==> config.mk <==
export PLATFORM = ihp-sg13g2
export DESIGN_NAME = button_conditioner_flat
export DESIGN_NICKNAME = d
export VERILOG_FILES = /design/src/rtl/button_conditioner_if.sv /design/src/rtl/button_conditioner.sv /design/src/flat_wrapper.sv
export SDC_FILE = /design/constraint.sdc
export NUM_CORES = 1
export LEC_CHECK = 0
export BUFFER_PORTS_ARGS = -buffer_cell sg13g2_buf_2
export CORE_MARGIN = 18
export CORE_UTILIZATION = 45
export DETAILED_ROUTE_END_ITERATION = 10
export GPL_TIMING_DRIVEN = 0
export PLACE_DENSITY = 0.66
export SLEW_MARGIN = 15
export SYNTH_ARGS = -nofsm -noshare
export SYNTH_HDL_FRONTEND = slang
export SYNTH_SLANG_ARGS = --single-unit
==> constraint.sdc <==
create_clock -name clk -period 1.1 [get_ports clk]
set_input_delay 0.11 -clock clk [delete_from_list [all_inputs] [get_ports clk]]
set_output_delay 0.11 -clock clk [all_outputs]
set_load 0.02 [all_outputs]
==> src/rtl/button_conditioner_if.sv <==
// ============================================================================
// Module  : button_conditioner_if
// Brief   : Button conditioner bus: raw pins, enable, frame tick and outputs.
// Rev     : 1.0
// ============================================================================
`default_nettype none

interface button_conditioner_if #(
    parameter int NUM_BTNS = 6
);
    logic                en;
    logic                frame_pulse;
    logic [NUM_BTNS-1:0] btn_pins;
    logic [NUM_BTNS-1:0] btn_level;
    logic [NUM_BTNS-1:0] btn_press;
    logic [NUM_BTNS-1:0] btn_repeat;

    modport master (
        output en,
        output frame_pulse,
        output btn_pins,
        input  btn_level,
        input  btn_press,
        input  btn_repeat
    );

    modport slave (
        input  en,
        input  frame_pulse,
        input  btn_pins,
        output btn_level,
        output btn_press,
        output btn_repeat
    );
endinterface

`default_nettype wire

==> src/rtl/button_conditioner.sv <==
// ============================================================================
// Module  : button_conditioner
// Brief   : Synchronise, debounce and edge-detect player buttons; generate
//           frame-paced auto-repeat pulses per channel.
// Rev     : 1.0
// ============================================================================
`default_nettype none

module button_conditioner #(
    parameter int                    NUM_BTNS        = 6,
    parameter int                    DEBOUNCE_W      = 16,
    parameter logic [DEBOUNCE_W-1:0] DEBOUNCE_CYCLES = 16'd50000,
    parameter logic [7:0]            REPEAT_DELAY    = 8'd20,
    parameter logic [7:0]            REPEAT_RATE     = 8'd4
) (
    input  wire logic                 clk,
    input  wire logic                 nRst,
    button_conditioner_if.slave       bus
);

    localparam logic [DEBOUNCE_W-1:0] c_db_last =
        DEBOUNCE_CYCLES - {{(DEBOUNCE_W-1){1'b0}}, 1'b1};

    localparam logic [1:0] c_idle  = 2'd0;
    localparam logic [1:0] c_delay = 2'd1;
    localparam logic [1:0] c_rate  = 2'd2;

    logic [NUM_BTNS-1:0] r_sync1;
    logic [NUM_BTNS-1:0] r_sync2;
    logic [NUM_BTNS-1:0] r_level_q;
    logic [NUM_BTNS-1:0] w_level;
    logic [NUM_BTNS-1:0] w_press;
    logic [NUM_BTNS-1:0] w_repeat;

    always_ff @(posedge clk or negedge nRst) begin
        if (!nRst) begin
            r_sync1   <= '0;
            r_sync2   <= '0;
            r_level_q <= '0;
        end else begin
            r_sync1   <= bus.btn_pins;
            r_sync2   <= r_sync1;
            r_level_q <= w_level;
        end
    end

    // level_q tracks regardless of en, so enabling mid-hold never fakes a press
    assign w_press = w_level & ~r_level_q & {NUM_BTNS{bus.en}};

    generate
        for (genvar i = 0; i < NUM_BTNS; i++) begin : g_ch
            logic [DEBOUNCE_W-1:0] r_cnt;
            logic                  r_lvl;
            logic [1:0]            r_state;
            logic [1:0]            w_state_nxt;
            logic [7:0]            r_fcnt;
            logic [7:0]            w_fcnt_nxt;
            logic [7:0]            w_fcnt_inc;
            logic                  r_rpt;
            logic                  w_rpt_nxt;
            logic                  w_rep;

            always_ff @(posedge clk or negedge nRst) begin
                if (!nRst) begin
                    r_cnt <= '0;
                    r_lvl <= 1'b0;
                end else if (r_sync2[i] != r_lvl) begin
                    if (r_cnt == c_db_last) begin
                        r_lvl <= r_sync2[i];
                        r_cnt <= '0;
                    end else begin
                        r_cnt <= r_cnt + 1'b1;
                    end
                end else begin
                    r_cnt <= '0;
                end
            end

            assign w_level[i]  = r_lvl;
            assign w_fcnt_inc  = r_fcnt + 8'd1;

            always_ff @(posedge clk or negedge nRst) begin
                if (!nRst) begin
                    r_state <= c_idle;
                    r_fcnt  <= '0;
                    r_rpt   <= 1'b0;
                end else begin
                    r_state <= w_state_nxt;
                    r_fcnt  <= w_fcnt_nxt;
                    r_rpt   <= w_rpt_nxt;
                end
            end

            // Release beats press, press beats a coincident frame tick
            always_comb begin
                w_state_nxt = r_state;
                w_fcnt_nxt  = r_fcnt;
                w_rpt_nxt   = 1'b0;
                if (bus.en) begin
                    if (!r_lvl) begin
                        w_state_nxt = c_idle;
                        w_fcnt_nxt  = '0;
                    end else if (w_press[i]) begin
                        w_state_nxt = c_delay;
                        w_fcnt_nxt  = '0;
                    end else if (bus.frame_pulse) begin
                        case (r_state)
                            c_delay: begin
                                if (w_fcnt_inc == REPEAT_DELAY) begin
                                    w_rpt_nxt   = 1'b1;
                                    w_fcnt_nxt  = '0;
                                    w_state_nxt = c_rate;
                                end else begin
                                    w_fcnt_nxt  = w_fcnt_inc;
                                end
                            end
                            c_rate: begin
                                if (w_fcnt_inc == REPEAT_RATE) begin
                                    w_rpt_nxt   = 1'b1;
                                    w_fcnt_nxt  = '0;
                                end else begin
                                    w_fcnt_nxt  = w_fcnt_inc;
                                end
                            end
                            default: begin
                                w_state_nxt = r_state;
                            end
                        endcase
                    end
                end
            end

            always_comb begin
                w_rep = bus.en & (w_press[i] | r_rpt);
            end

            assign w_repeat[i] = w_rep;
        end
    endgenerate

    assign bus.btn_level  = w_level;
    assign bus.btn_press  = w_press;
    assign bus.btn_repeat = w_repeat;

endmodule

`default_nettype wire
==> src/flat_wrapper.sv <==
// flat-port wrapper written by rule: the top's interface ports become plain ports
module button_conditioner_flat 
#(
    parameter int                    NUM_BTNS        = 6,
    parameter int                    DEBOUNCE_W      = 16,
    parameter logic [DEBOUNCE_W-1:0] DEBOUNCE_CYCLES = 16'd50000,
    parameter logic [7:0]            REPEAT_DELAY    = 8'd20,
    parameter logic [7:0]            REPEAT_RATE     = 8'd4
)
  (clk, nRst, bus_en, bus_frame_pulse, bus_btn_pins, bus_btn_level, bus_btn_press, bus_btn_repeat);
  button_conditioner_if #(.NUM_BTNS(NUM_BTNS)) bus_i ();
  input  wire logic clk;
  input  wire logic nRst;
  input wire logic [$bits(bus_i.en)-1:0] bus_en;
  input wire logic [$bits(bus_i.frame_pulse)-1:0] bus_frame_pulse;
  input wire logic [$bits(bus_i.btn_pins)-1:0] bus_btn_pins;
  output wire logic [$bits(bus_i.btn_level)-1:0] bus_btn_level;
  output wire logic [$bits(bus_i.btn_press)-1:0] bus_btn_press;
  output wire logic [$bits(bus_i.btn_repeat)-1:0] bus_btn_repeat;
  assign bus_i.en = bus_en;
  assign bus_i.frame_pulse = bus_frame_pulse;
  assign bus_i.btn_pins = bus_btn_pins;
  assign bus_btn_level = bus_i.btn_level;
  assign bus_btn_press = bus_i.btn_press;
  assign bus_btn_repeat = bus_i.btn_repeat;
  button_conditioner #(.NUM_BTNS(NUM_BTNS), .DEBOUNCE_W(DEBOUNCE_W), .DEBOUNCE_CYCLES(DEBOUNCE_CYCLES), .REPEAT_DELAY(REPEAT_DELAY), .REPEAT_RATE(REPEAT_RATE)) u_core (.clk(clk), .nRst(nRst), .bus(bus_i));
endmodule
# Yosys cells after proc, flatten, opt, wreduce, memory -nomap -nowiden
# Cells that the tools add are included.
# word_totals
register_bits,186
wordCells,258
input_bits,10
out_inout_bits,18
# op_classes
bitwise,15
n_eq_ne,60
muxes,120
reduce_logical,18
addsub,12
# ops
operator,n
2-to-1 mux 8 bit,30
2-to-1 mux 16 bit,12
adder 16 x 1 -> 16 bit (second input constant),6
equality test 16 bit (second input constant),6
one-hot mux 8 bit (2 select lines),6
2-to-1 mux 2 bit,30
inequality test 3 x 2 -> 1 bit (second input constant),18
adder 8 x 1 -> 8 bit (second input constant),6
equality test 8 x 3 -> 1 bit (second input constant),6
equality test 8 x 5 -> 1 bit (second input constant),6
2-to-1 mux 1 bit,36
inequality test 4 x 3 -> 1 bit (second input constant),6
AND reduction 4 bit,6
AND reduction 3 bit,6
AND 6 bit,2
equality test 2 x 1 -> 1 bit (second input constant),6
equality test 2 bit (second input constant),6
one-hot mux 1 bit (2 select lines),6
AND reduction 2 bit,6
AND 1 bit,6
inequality test 1 bit,6
NOT 6 bit,1
OR 1 bit,6

# Logic depth before layout (Yosys ltp)
# Gate-level depths: netlist (run 1).
# depth
depth_word,8
mapped_depth,8
ltp_nobuf,5

# Worst setup path after synthesis (run 1)
# No wires, ideal clock.
# synth_path
kind,flip-flop to flip-flop
startpoint,reg u_core.g_ch[5].r_cnt[0]
endpoint,reg u_core.g_ch[5].r_cnt[12]
arrival_ns,1.003
slack_ns,-0.025
period_less_slack_ns,1.125
required_ns,0.978
stages_incl_launch_ff,8
setup_time_ns,0.122
cell_sequence,dfrbpq_1 and4_1 buf_4 and4_1 buf_4 nand4_1 xor2_1 nor2_1
# synth_via
elab_chain_len,3
# synth_lines
item,line,rtl
"start, declared",button_conditioner.sv:52,logic [DEBOUNCE_W-1:0] r_cnt;
"start signal, assigned",button_conditioner.sv:72,r_cnt <= r_cnt + 1'b1;
adder 16 x 1 -> 16 bit or equality test 16 bit (tied branches),"button_conditioner.sv:72, button_conditioner.sv:68",
2-to-1 mux 16 bit (*),button_conditioner.sv:68,if (r_cnt == c_db_last) begin
2-to-1 mux 16 bit (*),button_conditioner.sv:67,end else if (r_sync2[i] != r_lvl) begin
# Mark *: on every way between the ends. The rest lies on a longest branch, timed or not.
# A chain may end at the register's enable or synchronous reset.

# Worst setup path after layout (run 1)
# layout_path
startpoint,reg u_core.g_ch[0].r_fcnt[0]
endpoint,reg u_core.g_ch[0].r_fcnt[2]
# layout_via
elab_chain_len,7
# layout_lines
item,line,rtl
"start, declared",button_conditioner.sv:56,logic [7:0] r_fcnt;
"start signal, assigned",button_conditioner.sv:89,r_fcnt <= w_fcnt_nxt;
adder 8 x 1 -> 8 bit (*),button_conditioner.sv:80,assign w_fcnt_inc = r_fcnt + 8'd1;
equality test 8 x 3 -> 1 bit or equality test 8 x 5 -> 1 bit (tied branches),"button_conditioner.sv:118, button_conditioner.sv:109",
"2-to-1 mux 8 bit, on equally long branches","button_conditioner.sv:118, button_conditioner.sv:109",
one-hot mux 8 bit (2 select lines) (*),button_conditioner.sv:107,case (r_state)
2-to-1 mux 8 bit (*),button_conditioner.sv:106,end else if (bus.frame_pulse) begin
2-to-1 mux 8 bit (*),button_conditioner.sv:103,end else if (w_press[i]) begin
2-to-1 mux 8 bit (*),button_conditioner.sv:100,if (!r_lvl) begin
# Mark *: on every way between the ends. The rest lies on a longest branch, timed or not. The select of a mux whose other input is x is not followed.

==> results.ini, run 1 <==
[setup_path]
critical_path.endpoint=u_core.g_ch[0].r_fcnt[2]
worst_ep_required_ns=1.37
r2r.worst_path.cells=7
cp_data_arrival_time_ns=1.38
crit_path_end_kind=register
timing.critical_path.max_delay_family=simple AND/OR/NAND/NOR gates
timing.critical_path.depth=7
critical_path_class=reg2reg
timing.critical_path.from=u_core.g_ch[0].r_fcnt[0]
crit_chain=buf_2 -> nand3b_1 -> buf_1 -> nor4_1 -> o21ai_1 -> a22oi_1 -> inv_1
critPathSlowestCell=nor4_1
r2r-end=u_core.g_ch[0].r_fcnt[2]
reg2reg_setup_slack_ns=-0.01
timing.critical_path.fanout_max=8
critPathLaunchType=register
critical_path.reg2reg.startpoint=u_core.g_ch[0].r_fcnt[0]
critPathBufInv=3
cpPeakStageDelay_ns=0.24

[route]
remaining_drc_errors=0
avg_vias_per_cell=6.07
avgRoutedWirePerCell_um=23.0
routed-via-count=7423
ant_nets_after_route=0
drt_first_pass_iters=4
drt_iter0_markers=419
drt_wl_total_um=28100

[floorplanning]
design.core.area_mm2=0.0376
die_width_um=232
nWellTaps=0
dieArea_mm2=0.0536
pin_count=28
die_height_um=232
fp-row-count=51
start_util=0.458

[timing]
fmax_mhz=898
relSlewSlack=0.904
fin_worst_skew_ns=0.0148
grt_setup_unrepaired=yes
timing.final.crit_period_ns=1.11
max_slew.worst_pin.slew_ns=0.241
postLayoutSetupSlackWorst_ns=-0.0136
finalMaxSlewViolations=0
setup_tns_ns=-0.0136
post-route-period-util=1.01
drv_fanout=1
setup_viol=1
timing_hold_violations_final=0

[grt]
grt_pass1_vias=7345
antenna_found_initial=0
grt_use_metal4=0.000162
gr-usage-metal3=0.104
grt_start_max_net_pins=17
global_route.overflow_total=0
grt_pass1_wl_um=44200
track_usage=0.0669
globalRoutemetal2Util=0.171
grt.busiest_layer=Metal2

[power]
irDropWorstVdd_v=0.0109
power_frac_clock=0.400
switching_power_mw=2.39
p_leak_nw=1200
powerDensity_mw_per_mm2=782
combPwrFrac=0.024
netSwitchingFraction=0.148
power_report.internal_total_mw=13.7
seqPwrFrac=0.576
finalPower_mw=16.1

[placed_design]
detailed_place_hpwl_um=18700
place.port_buffers=25
pre_cts_ws_ns=-0.642
gp_routability_congestion=0.452
place_inst=1085

[clock_tree]
ctsRootBufferMaster=buf_8
tritoncts.num_buffers=49
tritoncts_clock_tree=built
clock_path_buffers=3
cts.sink_count=186
clock_pin_slew_worst_setup_and_hold_paths_ns=0.03
h_tree_levels=5
insertion_delay_of_the_later_clocked_pin_in_the_worst_skew_pair_ns=0.38

[synth]
post_synth.cell_area_avg_um2=17.0
ys_ff_latch=186
synth_largest_type_area_fraction=0.530
post_synth_main_area_contributors=dfrbpq_1 (53%), nor2_1 (5.6%), xor2_1 (4.8%), xnor2_1 (4.6%), nand2_1 (3.8%)
syn_inst=1010
synth_area_mm2=0.0172
synth_largest_area_cell=dfrbpq_1
synth_seq_area_share=0.530
post_synth_net_total=1020
synthDistinctLibCells=34
yosysWarnings=1

[layout]
final_common_cell=buf_1
layout-area-overhead-vs-synth_pct=19.8
utilization=0.549
post_route_cells_drive_above_1_share=0.199
finalNetCount=1228
num_antenna_cells=0
finalNonFillerCells=1223
layout.cells.most_common_list=buf_1 (153), dfrbpq_1 (132), nor2_1 (126)

[outcome]
violations=max-fanout violations, negative setup slack
outcome=finished, violations left

[job]
drv_cap=0

[min_path]
holdCritPathClass=in2reg

## power by group through the flow
stage / Clock [mW] / Combinational (mW) / Sequential [mW]
floorplan: 0 / 0.149 / 9.35
global placement: 0 / 0.285 / 9.40
detailed placement: 0 / 0.336 / 9.35
CTS: 6.54 / 0.376 / 9.28
global route: 6.86 / 0.425 / 9.29
finish: 6.45 / 0.383 / 9.29
## cells by family after synthesis
family / after synthesis / synth area share
buffers and inverters: 126 / 0.0577
muxes: 9 / 0.00949
DFF: 186 / 0.530
AOI/OAI and AO/OA: 127 / 0.0736
xor gates and xnor gates: 112 / 0.0945
and+or+nand+nor: 450 / 0.235
## worst register-to-register path, stage by stage, from the launching register on
cell      delay [ns]
dfrbpq_1        0.17
buf_2           0.11
nand3b_1        0.17
buf_1           0.11
nor4_1          0.24
o21ai_1         0.10
a22oi_1         0.09
inv_1           0.04
## through the flow
step / hold slack [ns] / area [µm²]
CTS: 0.100 / 20100
floorplan: 0.142 / 17200
finish: 0.128 / 20600
global placement: 0.184 / 17400
global route: 0.0983 / 20600
detailed placement: 0.184 / 17800
## per-layer routing
layer,wire (µm),share of wire
Metal5,15,0.00053
Metal4,551,0.020
Metal3,11900,0.42
Metal2,15600,0.56
## repair_timing
action	4_1_cts	5_1_grt
setup buffers	40	69
resized for setup	77	87
pin swaps	18	65
setup endpoints to repair	92	109
hold buffers	7	0
hold endpoints to repair	8	0
## sequential cells by signal (all words and copies together) (netlist names)
signal	count
u_core.g_ch.r_fcnt	48
u_core.g_ch.r_cnt	96
u_core.r_sync1	6
u_core.g_ch.r_rpt	6
u_core.r_level_q	6
u_core.g_ch.r_state	12
u_core.r_sync2	6
u_core.g_ch.r_lvl	6
## how the worst min path moves through the flow
stage / cells after the start / startpoint / end
after floorplan: 0 / bus_btn_pins[0] / u_core.r_sync1[0]
after global placement: 0 / u_core.r_sync1[1] / u_core.r_sync2[1]
after detailed placement: 0 / u_core.r_sync1[3] / u_core.r_sync2[3]
after CTS: 4 / bus_en / u_core.g_ch[0].r_rpt
after global routing: 4 / bus_en / u_core.g_ch[0].r_rpt
final: 5 / bus_frame_pulse / u_core.g_ch[3].r_fcnt[1]
## synthesized netlist by cell type
library cell	number
buf_8	5
xor2_1	57
a22oi_1	12
nand3_1	36
nand4_1	36
nor2b_1	11
buf_1	52
buf_2	21
xnor2_1	55
nand2b_1	28
a21o_1	15
nand2_1	91
and2_1	19
and4_1	19
nor2_1	133
mux2_1	9
and3_2	2
or4_1	4
buf_4	5
a21oi_1	30
or2_1	5
nor4_2	3
o21ai_1	63
nand3b_1	7
a221oi_1	6
nor2_2	2
nor3_1	23
dfrbpq_1	186
nor4_1	15
or3_1	3
nor3_2	6
inv_1	43
a21oi_2	1
and3_1	7
## layout make-up
cell class | instances | area (µm²)
plain buffers | 50 | 539
clock buffers | 50 | 1510
clock inverters | 6 | 32.7
fillers | 1998 | 16900
inverters | 43 | 261
multi-input cells | 698 | 7300
flip-flops and latches | 186 | 9210
repair buffers | 190 | 1770
Note: power is estimated with default switching activity, not from simulation.
==> run 2, diff against run 1 <==
CORE_UTILIZATION = 55   (was 45)
PLACE_DENSITY = 0.78   (was 0.66)
==> run 2 against run 1 <==
Against the previous run:
- the run ends with max-fanout violations unresolved
- clock skew up 0.00086 ns
- flip-flop and latch count unchanged
- final cell count down 0.33%
- power decreased by 0.37%
- sequential power is essentially flat
- setup slack improved by 0.030 ns
- sequential share of layout area fell by 0.053 points
- global-route usage increased by 1.2 points
- worst hold slack improved by 0.0036 ns
- combinational power rose by 2%
- critical path type is now reg2out
- largest power group unchanged
==> results.ini, run 2 (synthesis gave the netlist of run 1 again) <==
[outcome]
outcome=finished, violations left
violations=max-fanout violations

[placed_design]
place.port_buffers=25
detailed_place.area_mm2=0.0178
gp_routability_congestion=0.452
pre_cts_ws_ns=-0.598
detailed_place_hpwl_um=18100

[route]
ant_nets_after_route=0
drt_iter0_markers=364
drt_wl_total_um=27700
routed-via-count=7482
avg_vias_per_cell=6.14
drt_first_pass_iters=4
avgRoutedWirePerCell_um=22.8
remaining_drc_errors=0

[grt]
antenna_found_initial=0
grt_start_max_net_pins=17
grt_pass1_wl_um=43600
global_route.overflow_total=0
grt_pass1_vias=7311
track_usage=0.0794

[floorplanning]
pin_count=28
start_util=0.560
die_height_um=213
design.core.area_mm2=0.0307
die_width_um=213
dieArea_mm2=0.0453
fp-row-count=46
nWellTaps=0

[layout]
finalNetCount=1224
final_common_cell=buf_1
layout-area-overhead-vs-synth_pct=20.0
layout.cells.most_common_list=buf_1 (151), dfrbpq_1 (130), nor2_1 (122)
filler_cell_count=1414
post_route_cells_drive_above_1_share=0.206
reg.largest.list=u_core.g_ch.r_cnt: 96 flops, u_core.g_ch.r_fcnt: 48 flops, u_core.g_ch.r_state: 12 flops
largest_register=u_core.g_ch.r_cnt
fin_area_mm2=0.0207
largest_register_ff_count=96
num_antenna_cells=0

[timing]
post-route-period-util=0.985
drv_fanout=1
grt_setup_unrepaired=yes
fmax_mhz=923
finalMaxSlewViolations=0
timing.final.crit_period_ns=1.08
postLayoutSetupSlackWorst_ns=0.0164
timing_hold_violations_final=0
hold_ws_ns=0.132
relSlewSlack=0.905
max_slew.worst_pin.slew_ns=0.239
fin_worst_skew_ns=0.0157
setup_viol=0

[clock_tree]
tritoncts_clock_tree=built
insertion_delay_of_the_later_clocked_pin_in_the_worst_skew_pair_ns=0.38
ctsRootBufferMaster=buf_8
tritoncts.num_buffers=49
clock_pin_slew_worst_setup_and_hold_paths_ns=0.03
clock_path_buffers=3
cts.sink_count=186
h_tree_levels=5

[min_path]
hold_path_startpoint=bus_frame_pulse
holdCritPathClass=in2reg
worst_hold_path.endpoint=u_core.g_ch[3].r_fcnt[1]
min_delay_path_depth=5

[setup_path]
cp_data_arrival_time_ns=0.97
timing.critical_path.depth=4
r2r.worst_path.cells=6
critical_path.reg2reg.startpoint=u_core.g_ch[4].r_fcnt[0]
critPathBufInv=1
r2r-end=u_core.g_ch[4].r_rpt
timing.critical_path.fanout_max=2
cpPeakStageDelay_ns=0.18
reg2reg_setup_slack_ns=0.02
critical_path_class=reg2out
timing.critical_path.max_delay_family=simple AND/OR/NAND/NOR gates
crit_path_end_kind=output port
critPathLaunchType=register
worst_ep_required_ns=0.99
crit_chain=nand2b_2 -> nor2_2 -> a21o_1 -> buf_8
critPathSlowestCell=dfrbpq_1

[power]
p_leak_nw=775
powerDensity_mw_per_mm2=778
irDropWorstVdd_v=0.0133
finalPower_mw=16.1

[job]
drv_cap=0

==> run 2: changes by cell type in the layout (fill, tap and decap cells not counted), sizes merged <==
cell / change
buf: -4
==> run 2: where the power goes <==
| part | switching (mW) | internal [mW] |
|---|---|---|
| clock | 2.05 | 4.34 |
| sequential | 0.0399 | 9.25 |
| combinational | 0.245 | 0.146 |
==> run 2: worst register-to-register path: cells and delay by family, from the launching register on <==
kind / cells / stage delay [ns]
AO/OA/AOI/OAI: 2 / 0.22
buffers and inverters: 1 / 0.10
flip-flops: 1 / 0.17
AND/OR/NAND/NOR: 3 / 0.43
==> run 2: what timing repair did <==
item / in CTS / in global routing
endpoints found under the setup margin: 84 / 117
resized for setup: 71 / 97
hold buffers: 7 / 0
setup buffers: 41 / 60
pin swaps: 23 / 62
hold endpoints to repair: 8 / 0
==> run 2: routing by layer <==
layer | wire (µm) | track usage | vias to the layer above | share of wire
Metal5 | 0 | 0 | - | 0
Metal4 | 808 | 0.00156 | 0 | 0.029
Metal3 | 11300 | 0.121 | 146 | 0.41
Metal2 | 15700 | 0.205 | 3393 | 0.57
Metal1 | - | - | 3943 | -
==> run 2: final cells by class <==
cell class,count,area (µm²),share of cell area
clock buffer,50,1510,0.0732
inverter,43,258,0.0125
buffer,54,610,0.0295
multi-input combinational,698,7340,0.356
clock inverter,6,32.7,0.00158
sequential,186,9210,0.446
timing repair buffer,182,1690,0.0816
==> run 2: through the flow <==
step	TNS, ns	util	cells
CTS	-0.138	0.653	1178
floorplan	0	-	1010
detailed placement	-27.03	0.579	1084
finish	0	0.672	1219
global placement	-269.55	0.568	1035
global route	-1.05	0.672	1219
==> run 2: how the worst max path moves through the flow <==
stage / startpoint / end / slack, ns
after floorplan: u_core.g_ch[5].r_cnt[2] / u_core.g_ch[5].r_cnt[15] / 0.001
after CTS: u_core.g_ch[0].r_lvl / bus_btn_repeat[0] / -0.08
after detailed placement: bus_en / u_core.g_ch[0].r_state[1] / -0.60
after global routing: u_core.g_ch[0].r_cnt[7] / u_core.g_ch[0].r_cnt[15] / -0.08
final: u_core.r_level_q[1] / bus_btn_repeat[1] / 0.02
after global placement: nRst / u_core.g_ch[5].r_fcnt[3] / -1.49
